[config.mk]
export PLATFORM = ihp-sg13g2
export DESIGN_NAME = led_pattern_engine
export DESIGN_NICKNAME = d
export VERILOG_FILES = /design/src/rtl/led_pkg.sv /design/src/rtl/led_pattern_engine_tick_gen.sv /design/src/rtl/led_pattern_engine.sv
export SDC_FILE = /design/constraint.sdc
export NUM_CORES = 1
export LEC_CHECK = 0
export BUFFER_PORTS_ARGS = -buffer_cell sg13g2_buf_4
export CORE_MARGIN = 18
export CORE_UTILIZATION = 45
export CTS_BUF_LIST = sg13g2_buf_2
export CTS_CLUSTER_SIZE = 8
export DETAILED_ROUTE_END_ITERATION = 8
export PLACE_DENSITY = 0.66
export SLEW_MARGIN = 30
export SYNTH_ARGS = -nofsm -noshare
export SYNTH_HDL_FRONTEND = slang
export SYNTH_SLANG_ARGS = --single-unit
[constraint.sdc]
create_clock -name clk -period 1.5 [get_ports clk]
set_input_delay 0.225 -clock clk [delete_from_list [all_inputs] [get_ports clk]]
set_output_delay 0.225 -clock clk [all_outputs]
set_load 0.02 [all_outputs]
[src/rtl/led_pkg.sv]
// ============================================================================
// led_pkg : mode and direction encodings plus the LED pattern helper.
// Revision: 1.0
// ============================================================================
`default_nettype none

package led_pkg;

  typedef enum logic [1:0] {
    MODE_ROL    = 2'd0,
    MODE_ROR    = 2'd1,
    MODE_BOUNCE = 2'd2,
    MODE_HOLD   = 2'd3
  } mode_e;

  typedef enum logic {
    DIR_ASC  = 1'b0,
    DIR_DESC = 1'b1
  } dir_e;

  localparam int LED_MAX_W = 256;

  // Callers truncate the result to their own LED count.
  function automatic logic [LED_MAX_W-1:0] pattern(input int p, input bit active_low);
    logic [LED_MAX_W-1:0] v;
    for (int i = 0; i < LED_MAX_W; i++) begin
      v[i] = (i == p) ^ active_low;
    end
    return v;
  endfunction

endpackage

`default_nettype wire

[src/rtl/led_pattern_engine_tick_gen.sv]
// ============================================================================
// tick_gen : single-clock divider emitting a one-cycle registered tick every
//            CLK_HZ/TICK_HZ cycles while enabled.
// Revision: 1.0
// ============================================================================
`default_nettype none

module tick_gen #(
  parameter int CLK_HZ  = 100_000_000,
  parameter int TICK_HZ = 10
) (
  input  logic clk,
  input  logic rst,
  input  logic en,
  output logic tick
);

  localparam int DIV = CLK_HZ / TICK_HZ;
  localparam int CW  = (DIV >= 2) ? $clog2(DIV) : 1;

  generate
    if (DIV < 2) begin : g_div_check
      $error("tick_gen: CLK_HZ/TICK_HZ must be at least 2");
    end
  endgenerate

  logic [CW-1:0] cnt_q, cnt_d;
  logic          tick_q, tick_d;
  logic          last_w;

  assign last_w = (cnt_q == CW'(DIV - 1));

  always_comb begin
    cnt_d  = '0;
    tick_d = 1'b0;
    if (en) begin
      cnt_d  = last_w ? '0 : cnt_q + CW'(1);
      tick_d = last_w;
    end
  end

  always_ff @(posedge clk) begin
    if (rst) begin
      cnt_q  <= '0;
      tick_q <= 1'b0;
    end else begin
      cnt_q  <= cnt_d;
      tick_q <= tick_d;
    end
  end

  assign tick = tick_q;

endmodule

`default_nettype wire

[src/rtl/led_pattern_engine.sv]
// ============================================================================
// led_pattern_engine : walks a single active LED (rotate / bounce / hold)
//                      stepping on each divided tick.
// Revision: 1.0
// ============================================================================
`default_nettype none

module led_pattern_engine
  import led_pkg::*;
#(
  parameter int CLK_HZ     = 100_000_000,
  parameter int TICK_HZ    = 10,
  parameter int WIDTH      = 16,
  parameter int ACTIVE_LOW = 1,
  localparam int PW        = (WIDTH >= 2) ? $clog2(WIDTH) : 1
) (
  input  logic             clk,
  input  logic             rst,
  input  logic             en,
  input  logic             pause,
  input  logic [1:0]       mode,
  output logic [WIDTH-1:0] led,
  output logic [PW-1:0]    pos,
  output logic             dir,
  output logic             tick
);

  generate
    if (WIDTH < 2 || WIDTH > LED_MAX_W) begin : g_width_check
      $error("led_pattern_engine: WIDTH out of range");
    end
  endgenerate

  logic             tick_w;
  logic             step_w;
  logic [PW-1:0]    pos_q, pos_d;
  dir_e             dir_q, dir_d;
  logic [WIDTH-1:0] led_q, led_d;

  tick_gen #(
    .CLK_HZ (CLK_HZ),
    .TICK_HZ(TICK_HZ)
  ) u_tick_gen (
    .clk (clk),
    .rst (rst),
    .en  (en),
    .tick(tick_w)
  );

  assign step_w = tick_w && !pause;

  always_comb begin
    pos_d = pos_q;
    dir_d = dir_q;
    if (step_w) begin
      case (mode_e'(mode))
        MODE_ROL: begin
          pos_d = (pos_q == PW'(WIDTH - 1)) ? '0 : pos_q + PW'(1);
          dir_d = DIR_ASC;
        end
        MODE_ROR: begin
          pos_d = (pos_q == '0) ? PW'(WIDTH - 1) : pos_q - PW'(1);
          dir_d = DIR_DESC;
        end
        MODE_BOUNCE: begin
          // Endpoints turn around immediately so neither end is shown twice.
          if (dir_q == DIR_ASC) begin
            if (pos_q == PW'(WIDTH - 1)) begin
              pos_d = PW'(WIDTH - 2);
              dir_d = DIR_DESC;
            end else begin
              pos_d = pos_q + PW'(1);
            end
          end else begin
            if (pos_q == '0) begin
              pos_d = PW'(1);
              dir_d = DIR_ASC;
            end else begin
              pos_d = pos_q - PW'(1);
            end
          end
        end
        default: begin
          pos_d = pos_q;
          dir_d = dir_q;
        end
      endcase
    end
    led_d = WIDTH'(pattern(int'(pos_d), ACTIVE_LOW != 0));
  end

  always_ff @(posedge clk) begin
    if (rst) begin
      pos_q <= '0;
      dir_q <= DIR_ASC;
      led_q <= WIDTH'(pattern(0, ACTIVE_LOW != 0));
    end else begin
      pos_q <= pos_d;
      dir_q <= dir_d;
      led_q <= led_d;
    end
  end

  assign led  = led_q;
  assign pos  = pos_q;
  assign dir  = dir_q;
  assign tick = tick_w;

endmodule

`default_nettype wire

==> results of run 1 <==
synth_stat cells (2+ instances only):
cell and count:
dfrbpq_1 46, nor2_1 33, nand3_1 15, nand2_1 14
xor2_1 14, xnor2_1 11, o21ai_1 9, inv_1 7
and2_1 6, nand2b_1 6, nand3b_1 6, and3_1 4
nor4_1 4, a21o_1 3, a21oi_1 3, a22oi_1 3
and4_1 3, nand4_1 3, nor3_1 3, a21oi_2 2
buf_1 2, buf_16 2, nor2_2 2, nor2b_1 2
nor2b_2 2, nor4_2 2
layer usage:
metal   track usage [%]  part of all wire, %  vias to the layer above
Metal1                -                    -                      897
Metal2             12.7                   56                      689
Metal3             7.65                   43                       10
Metal4                0                  1.1                        0
Metal5                0                    0                        -
cell type report:
cell class | count | area, µm² | share of cell area, %
Clock inverter | 2 | 10.9 | 0.226
Multi-Input combinational cell | 155 | 1610 | 33.4
Inverter | 7 | 38.1 | 0.790
Sequential cell | 46 | 2250 | 46.7
Timing Repair Buffer | 41 | 495 | 10.3
Tie cell | 46 | 334 | 6.92
Clock buffer | 9 | 81.6 | 1.69
registers in the layout, indices dropped and copies added, names as in the netlist:
signal            cells
dir                   1
u_tick_gen.tick       1
pos                   4
u_tick_gen.cnt_q     24
led                  16
power by group:
group	total, mW	internal, mW	switching (mW)
Clock	0.366	0.123	0.243
Combinational	0.0427	0.0134	0.0293
Sequential	1.59	1.59	0.00161
critical path: cells and delay by family (launching register included):
| family | cells | cell delay (ns) |
|---|---|---|
| simple gates | 3 | 0.41 |
| compound gates | 3 | 0.37 |
| flops | 1 | 0.26 |
| buf+inv | 1 | 0.16 |
layout by cell type (no fill, tap or decap), types with 3 or more instances in the layout:
master and instances:
dfrbpq_1 46, and3_1 4, a22oi_1 3, nand4_1 3, xor2_1 14, nor3_1 3
a21oi_1 3, buf_1 13, xnor2_1 11, buf_4 27, nand3b_1 6, o21ai_1 9
and2_1 6, nand3_1 15, buf_2 10, nand2b_1 6, nor4_1 4, inv_1 9
a21o_1 3, and4_1 3, nand2_1 14, tiehi 46, nor2_1 33
cells by family (layout without fill, tap and decap cells):
family	after synthesis	in the layout
buffers and inverters	13	59
AOI/OAI and AO/OA	21	21
xor gates and xnor gates	25	25
DFF	46	46
and+or+nand+nor	109	109
other	1	46
worst paths after layout:
path	from	to	slack, ns	cells after the start
max	pos[1]	led[1]	0.16	7
min	en	u_tick_gen.cnt_q[6]	0.17	3
max reg2reg	pos[1]	led[1]	0.16	7
min reg2reg	u_tick_gen.cnt_q[0]	u_tick_gen.cnt_q[0]	0.32	1
==> results.toml, run 1 <==
[yosys]
synth_area_um2 = 4050
yosysTopAreaCell = "dfrbpq_1"
synth_mux_area_share_pct = 0
synth_compound_area_share_pct = 5.51
netlist_instances = 215
ys_seq_elements = 46
synth_cell_types = 34
synth.avg_cell_area_um2 = 18.8
yosys-top-cells-area = "dfrbpq_1 (56%), nor2_1 (5.9%), xor2_1 (5.0%)"
synth_xor_xnor_area_share_pct = 8.96
synth_top_area_share_pct = 55.6
ys_seq_area_share_pct = 55.6
yosys_warnings = 1
synth_comb_area_leader = "simple AND/OR/NAND/NOR gates"
synth-main-ff-cell = "dfrbpq_1"
yosys.area_share.simple_pct = 25.3

[route]
wl_metal2_um = 3180
ant_nets = 0
drt-wirelength-per-cell_um = 18.7
viasPerCell = 5.22
routed-wl-metal4_um = 63
metal3WireLength_um = 2480
vias = 1596
wl_um = 5720
first_iter_violations = 54
drc = 0
dr.pass1.iters = 3

[critical_path]
cp_cell_sequence = "nor4_2 -> o21ai_1 -> a22oi_1 -> o21ai_1 -> buf_1 -> nor2b_2 -> nand3b_1"
required_ns = 1.63
crit_path_end_kind = "register"
path_max_fanout = 8
cpPeakStageDelay_ns = 0.26
cp.arrival_ns = 1.47
cp-start-kind = "register"
critPathKind = "register to register"
slowest_stage = "dfrbpq_1"
critPathMostFrequentCell = "o21ai_1"

[clock_tree]
cts_tree = "built"
clk_pin_slew_worst_paths_ns = 0.07
htreeDepth = 3
clk_latency_ns = 0.26
holdBufCountCts = 0
cts_resized = 0
root_buffer = "buf_2"
cts_setup_buffers = 0
clkSinkCount = 46
cts_made_buffers = 9
cts_buffer_depth = 2

[placement]
place_inst = 290
finalWeightedCongestion = 0.482
pre_cts_slack_ns = 0.0805
port_buffers = 27
dp.final_hpwl_um = 4470
place_area_um2 = 4690

[timing]
final.setup.tns_ns = 0
finalMaxSlewViolations = 0
rsz0062_at_grt = "no"
slew_headroom_pct = 88.1
whs_ns = 0.171
setup_ws_ns = 0.158
fin_skew_ns = 0.00694
finalSetupViolations = 0
period_needed_ns = 1.34
fin_crit_sh_pct = 89.4
fmax_ghz = 0.745
worstMarginPinSlew_ns = 0.299
hold_viol_final = 0
drv_fanout = 0

[final_layout]
fin_cells = 306
area_delta_synth_final_pct = 19.0
final_nets = 312
n_fill_cell = 480
post-route-util_pct = 56.2
drive_gt1_share_pct = 15.4
final_cell_area_um2 = 4820
antenna_cells = 0

[floorplanning]
num_rows = 24
core_um2 = 8580
ios = 28
die_area_um2 = 17100
start_util_pct = 47.2
tap_cells = 0
chipWidth_um = 131
die_h_um = 131

[global_route]
antenna_found_initial = 0
grt_overflow = 0
grt_usage_pct = 4.93
grt_pass1_vias = 1649
grt_pass1_wl_um = 9510
grt_max_degree = 9

[job]
cap_violations = 0

[power_and_ir_drop]
cellPowerDensity_nw_per_um2 = 415
totalPowerFinal_mw = 2.00
peakVddDrop_mv = 3.31
static-leakage-power_nw = 254

[worst_hold_path]
hp-class = "primary input to register"

[outcome]
status = "finished, final reports clean"
No activity file was read; power rests on OpenSTA's default activity.
==> inputs of run 2 (changes only) <==
- clock period: 1.5 -> 1.7 ns (I/O delays scaled with it)
==> run 2 against run 1 <==
Net effect: final area down 1.1%; utilization fell by 0.61 points; non-clock buffer count is 7 lower; setup slack improved by 0.13 ns; critical path depth is 1 lower; combinational power fell by 13%; die area unchanged; global-route usage is 0.076 points lower; cell count down 2.3%; fmax down 5.1%; via count is 3.1% lower; clock power shrank 12%.
==> results.toml, run 2 (synthesis results as in run 1) <==
[timing]
fin_skew_ns = 0.00717
slew_headroom_pct = 84.8
finalSetupViolations = 0
finalMaxSlewViolations = 0
fin_crit_sh_pct = 83.2
hold_viol_final = 0
rsz0062_at_grt = "no"
worstMarginPinSlew_ns = 0.381
drv_fanout = 0
fmax_ghz = 0.707
setup_ws_ns = 0.286
period_needed_ns = 1.41
final.setup.tns_ns = 0

[clock_tree]
root_buffer = "buf_2"
htreeDepth = 3
cts_tree = "built"
cts_buffer_depth = 2
clkSinkCount = 46
clk_latency_ns = 0.25
cts_resized = 0
holdBufCountCts = 0
cts_made_buffers = 9
clk_pin_slew_worst_paths_ns = 0.07
cts_setup_buffers = 0

[floorplanning]
start_util_pct = 47.2
ios = 28
die_area_um2 = 17100
num_rows = 24
die_h_um = 131
core_um2 = 8580
chipWidth_um = 131
tap_cells = 0

[critical_path]
critPathKind = "register to register"
r2r-end = "u_tick_gen.cnt_q[23]"
cp.arrival_ns = 1.55
path_max_fanout = 5
cp-start-kind = "register"
r2r_setup_slack_ns = 0.29
crit_path_end_kind = "register"
worst_r2r_path_depth = 6
r2r-start = "u_tick_gen.cnt_q[0]"
required_ns = 1.84

[final_layout]
drive_gt1_share_pct = 15.4
largest_reg_flops = 24
antenna_cells = 0
final_nets = 305
n_fill_cell = 481
final_cell_mix = "dfrbpq_1 (46), tiehi (46), nor2_1 (33)"
regMostFlops = "u_tick_gen.cnt_q"
area_delta_synth_final_pct = 17.7

[global_route]
grt_pass1_wl_um = 9300
grt_overflow = 0
antenna_found_initial = 0
grt_pass1_vias = 1600
grt_usage_pct = 4.85
grt_max_degree = 9

[route]
wl_um = 5620
drc = 0
dr.pass1.iters = 4
metal3WireLength_um = 2440
wl_metal2_um = 3140
drt-wirelength-per-cell_um = 18.8
ant_nets = 0
top_layer = "Metal4"
first_iter_violations = 59
viasPerCell = 5.17
routed-wl-metal4_um = 45
vias = 1546

[placement]
finalWeightedCongestion = 0.480
dp.final_hpwl_um = 4330
pre_cts_slack_ns = 0.223
port_buffers = 27

[power_and_ir_drop]
static-leakage-power_nw = 254
cellPowerDensity_nw_per_um2 = 370
p_int_mw = 1.52
clkPwrFrac_pct = 18.3
swShare_pct = 13.6
peakVddDrop_mv = 2.70
combPwrFrac_pct = 2.1
power.net_switching_mw = 0.241
p_seq_share_pct = 79.6

[worst_hold_path]
whs_endpoint = "u_tick_gen.cnt_q[6]"
hp-class = "primary input to register"
hold_path_depth = 3
hold_start = "en"

[job]
cap_violations = 0

[outcome]
status = "finished, final reports clean"
==> run 2: cell count changes in the layout (fill, tap and decap cells not counted), sizes merged <==
cell,delta
buf,-7
==> run 2: power by group through the flow <==
stage,clock network (mW),registers [mW],logic (mW)
CTS,0.342,1.40,0.0366
global route,0.381,1.40,0.0433
global placement,0,1.43,0.0366
detailed placement,0,1.43,0.0366
finish,0.322,1.40,0.0373
floorplan,0,1.43,0.0244
==> run 2: cell type report <==
type                    count  area (µm²)  share of cell area (%)
repair buffers             34         443                    9.28
clock buffers               9        81.6                    1.71
clock inverters             2        10.9                   0.228
flip-flops and latches     46        2250                    47.2
inverters                   7        38.1                   0.799
tie cells                  46         334                    7.00
multi-input cells         155        1610                    33.7
==> run 2: how the worst max path moves through the flow <==
stage	startpoint	end	slack, ns	cells past startpoint
after global placement	mode[0]	led[6]	0.22	7
final	u_tick_gen.cnt_q[0]	u_tick_gen.cnt_q[23]	0.29	6
after floorplan	pos[1]	led[5]	0.42	7
after detailed placement	mode[0]	led[6]	0.22	7
after global routing	pos[3]	led[2]	0.14	6
after CTS	pos[3]	led[6]	0.28	6
==> run 2: metrics by stage <==
step                util [%]  hold WS (ns)  instances  total power, mW  instance area (µm²)
finish                  55.6         0.198        299             1.76                 4770
global route            55.6         0.178        299             1.82                 4770
CTS                     55.6         0.181        299             1.78                 4770
detailed placement      54.5         0.306        288             1.47                 4680
global placement        54.5         0.303        288             1.47                 4680
floorplan                  -         0.281        260             1.45                 4380
==> run 2: routing by layer <==
metal / global-route usage (%) / vias to the layer above
Metal1: - / 884
Metal3: 7.83 / 14
Metal2: 12.1 / 648
Metal5: 0 / -
Metal4: 0 / 0
==> run 2: worst max-delay path: stages, from the launching register on <==
cell and delay [ns]:
dfrbpq_1 0.24, nand3_1 0.16, nor4_2 0.29, and4_2 0.29, nand4_1 0.15, xnor2_1 0.13
nor2_2 0.05
==> inputs of run 3 (changes only) <==
- ABC_AREA: default -> 1
- clock period: 1.7 -> 1.4 ns (I/O delays scaled with it)
==> run 3 against run 2 <==
Net effect: the flow now finishes with violations (negative setup slack); power increased by 27%; global-route usage increased by 0.53 points; sequential power increased by 21%; largest cell class unchanged; highest routed layer unchanged.
==> results.toml, run 3 <==
[outcome]
status = "finished with violations"
violations = "negative setup slack"

[yosys]
synth_top_area_share_pct = 59.7
ys_seq_area_share_pct = 59.7
yosys-top-cells-area = "dfrbpq_1 (60%), nor2_1 (9.2%), nand2_1 (7.5%)"
synth_cell_types = 19
yosys_warnings = 1
yosysMostFrequentCell = "nor2_1"
netlist_top_cells_count = "nor2_1 (48), dfrbpq_1 (46), nand2_1 (39), inv_1 (37), nor3_1 (24)"
synth.avg_cell_area_um2 = 15.7
synth-main-ff-cell = "dfrbpq_1"
netlist_instances = 240
synth_area_um2 = 3780
ys_seq_elements = 46
yosysTopAreaCell = "dfrbpq_1"

[clock_tree]
cts_buffer_depth = 2
clkSinkCount = 46
cts_made_buffers = 9
clk_latency_ns = 0.25
root_buffer = "buf_2"
clk_pin_slew_worst_paths_ns = 0.07
htreeDepth = 3
cts_tree = "built"

[route]
wl_um = 6700
vias = 1883
first_iter_violations = 97
drc = 0
viasPerCell = 4.84
dr.pass1.iters = 4
ant_nets = 0
drt-wirelength-per-cell_um = 17.2

[floorplanning]
ios = 28
tap_cells = 0
die_h_um = 128
num_rows = 23
chipWidth_um = 128
core_um2 = 7930
start_util_pct = 47.6
die_area_um2 = 16300

[global_route]
grt_pass1_wl_um = 9770
grtUsagemetal2_pct = 14.2
grt_max_degree = 9
grt_usage_pct = 5.39
grt_overflow = 0
top_usage_layer = "Metal2"
grt_pass1_vias = 1783
antenna_found_initial = 0
grt_use_metal4_pct = 0
metal3_usage_pct = 8.11

[final_layout]
largest_reg_flops = 24
regMostFlops = "u_tick_gen.cnt_q"
final_cell_mix = "buf_1 (50), tiehi (46), dfrbpq_1 (41)"
layout_commonest_cell = "buf_1"
antenna_cells = 0
area_delta_synth_final_pct = 40.7
n_fill_cell = 414
final_nets = 390
fin_cells = 389
drive_gt1_share_pct = 28.3

[job]
cap_violations = 0

[timing]
fin_crit_sh_pct = 115
period_needed_ns = 1.60
fmax_ghz = 0.623
finalMaxSlewViolations = 0
setup_ws_ns = -0.205
slew_headroom_pct = 91.7
hold_viol_final = 0
drv_fanout = 0
worstMarginPinSlew_ns = 0.208
whs_ns = 0.168
finalSetupViolations = 9
fin_skew_ns = 0.0113
rsz0062_at_grt = "yes"

[critical_path]
cp-start-kind = "register"
critPathKind = "register to register"
cp.arrival_ns = 1.74
crit_path_end_kind = "register"
required_ns = 1.54
path_max_fanout = 4

[placement]
port_buffers = 27
finalWeightedCongestion = 0.436
pre_cts_slack_ns = -0.148
place_inst = 345
dp.final_hpwl_um = 4640

[power_and_ir_drop]
static-leakage-power_nw = 187
totalPowerFinal_mw = 2.23
cellPowerDensity_nw_per_um2 = 420
peakVddDrop_mv = 8.17

[worst_hold_path]
hp-class = "primary input to register"
-- run 3: cell count changes in the layout (fill, tap and decap cells not counted), moves of 7 or more --
cell	before	now
xnor2_1	11	2
xor2_1	14	0
nor3_1	3	17
nor3_2	1	11
buf_1	7	50
nand2_2	0	9
nand2_1	14	31
nor2_2	2	16
inv_1	9	30
inv_2	0	9
buf_2	9	25
nand3_1	15	8
-- run 3: cells by family (layout without fill, tap and decap cells) --
logic type                Yosys count  in the layout  share of synthesized area [%]
AOI/OAI and AO/OA                  13             13                           3.17
buffers and inverters              39            143                           5.72
xor gates and xnor gates            2              2                          0.769
DFF                                46             46                           59.7
other                               1             46                          0.192
and+or+nand+nor                   139            139                           30.5
-- run 3: power by group --
part	total (mW)	internal [mW]	switching (mW)
sequential	1.70	1.70	0.000876
combinational	0.0561	0.0179	0.0381
clock	0.476	0.199	0.276
total	2.23	1.92	0.315
-- run 3: critical path, stage by stage (launching register included) --
cell	delay, ns
dfrbpq_1	0.20
nand2_2	0.07
nor3_2	0.10
nand4_1	0.17
nor3_2	0.11
nand4_1	0.16
nor3_2	0.11
nand4_1	0.16
nor3_2	0.14
nand3_1	0.12
nand2_1	0.05
nor2b_2	0.09
-- run 3: metal layers --
metal   part of all wire (%)  wire [µm]
Metal2                    58       3860
Metal3                    40       2650
Metal4                   2.8        190
Metal5                     0          0
-- run 3: per-stage QoR --
| stage | cell area, µm² | util (%) | setup TNS (ns) |
|---|---|---|---|
| CTS | 4910 | 61.9 | -0.748 |
| global route | 5310 | 67.0 | -3.49 |
| detailed placement | 4740 | 59.8 | -0.701 |
| finish | 5310 | 67.0 | -1.23 |
| floorplan | 4100 | - | -1.31 |
| global placement | 4740 | 59.8 | -0.196 |
-- run 3: what timing repair did --
action | 4_1_cts | 5_1_grt
hold buffers | 0 | 0
setup endpoints to repair | 11 | 38
pin swaps | 1 | 16
resized for setup | 5 | 53
setup buffers | 3 | 33
-- run 3: cell type report --
cell class	instances	area [µm²]	share of cell area, %
multi-input cells	154	1470	27.7
clock inverters	2	10.9	0.205
tie cells	46	334	6.28
flip-flops and latches	46	2260	42.6
inverters	37	218	4.10
clock buffers	14	127	2.39
repair buffers	90	893	16.8
-- run 3: path summary, 6_finish.rpt --
path                            cells past startpoint                start  slack (ns)                    to
worst min register to register                      2  u_tick_gen.cnt_q[6]        0.32   u_tick_gen.cnt_q[6]
worst max-delay path                               11  u_tick_gen.cnt_q[1]       -0.20  u_tick_gen.cnt_q[23]
worst min-delay path                                3                   en        0.17       u_tick_gen.tick
worst max register to register                     11  u_tick_gen.cnt_q[1]       -0.20  u_tick_gen.cnt_q[23]
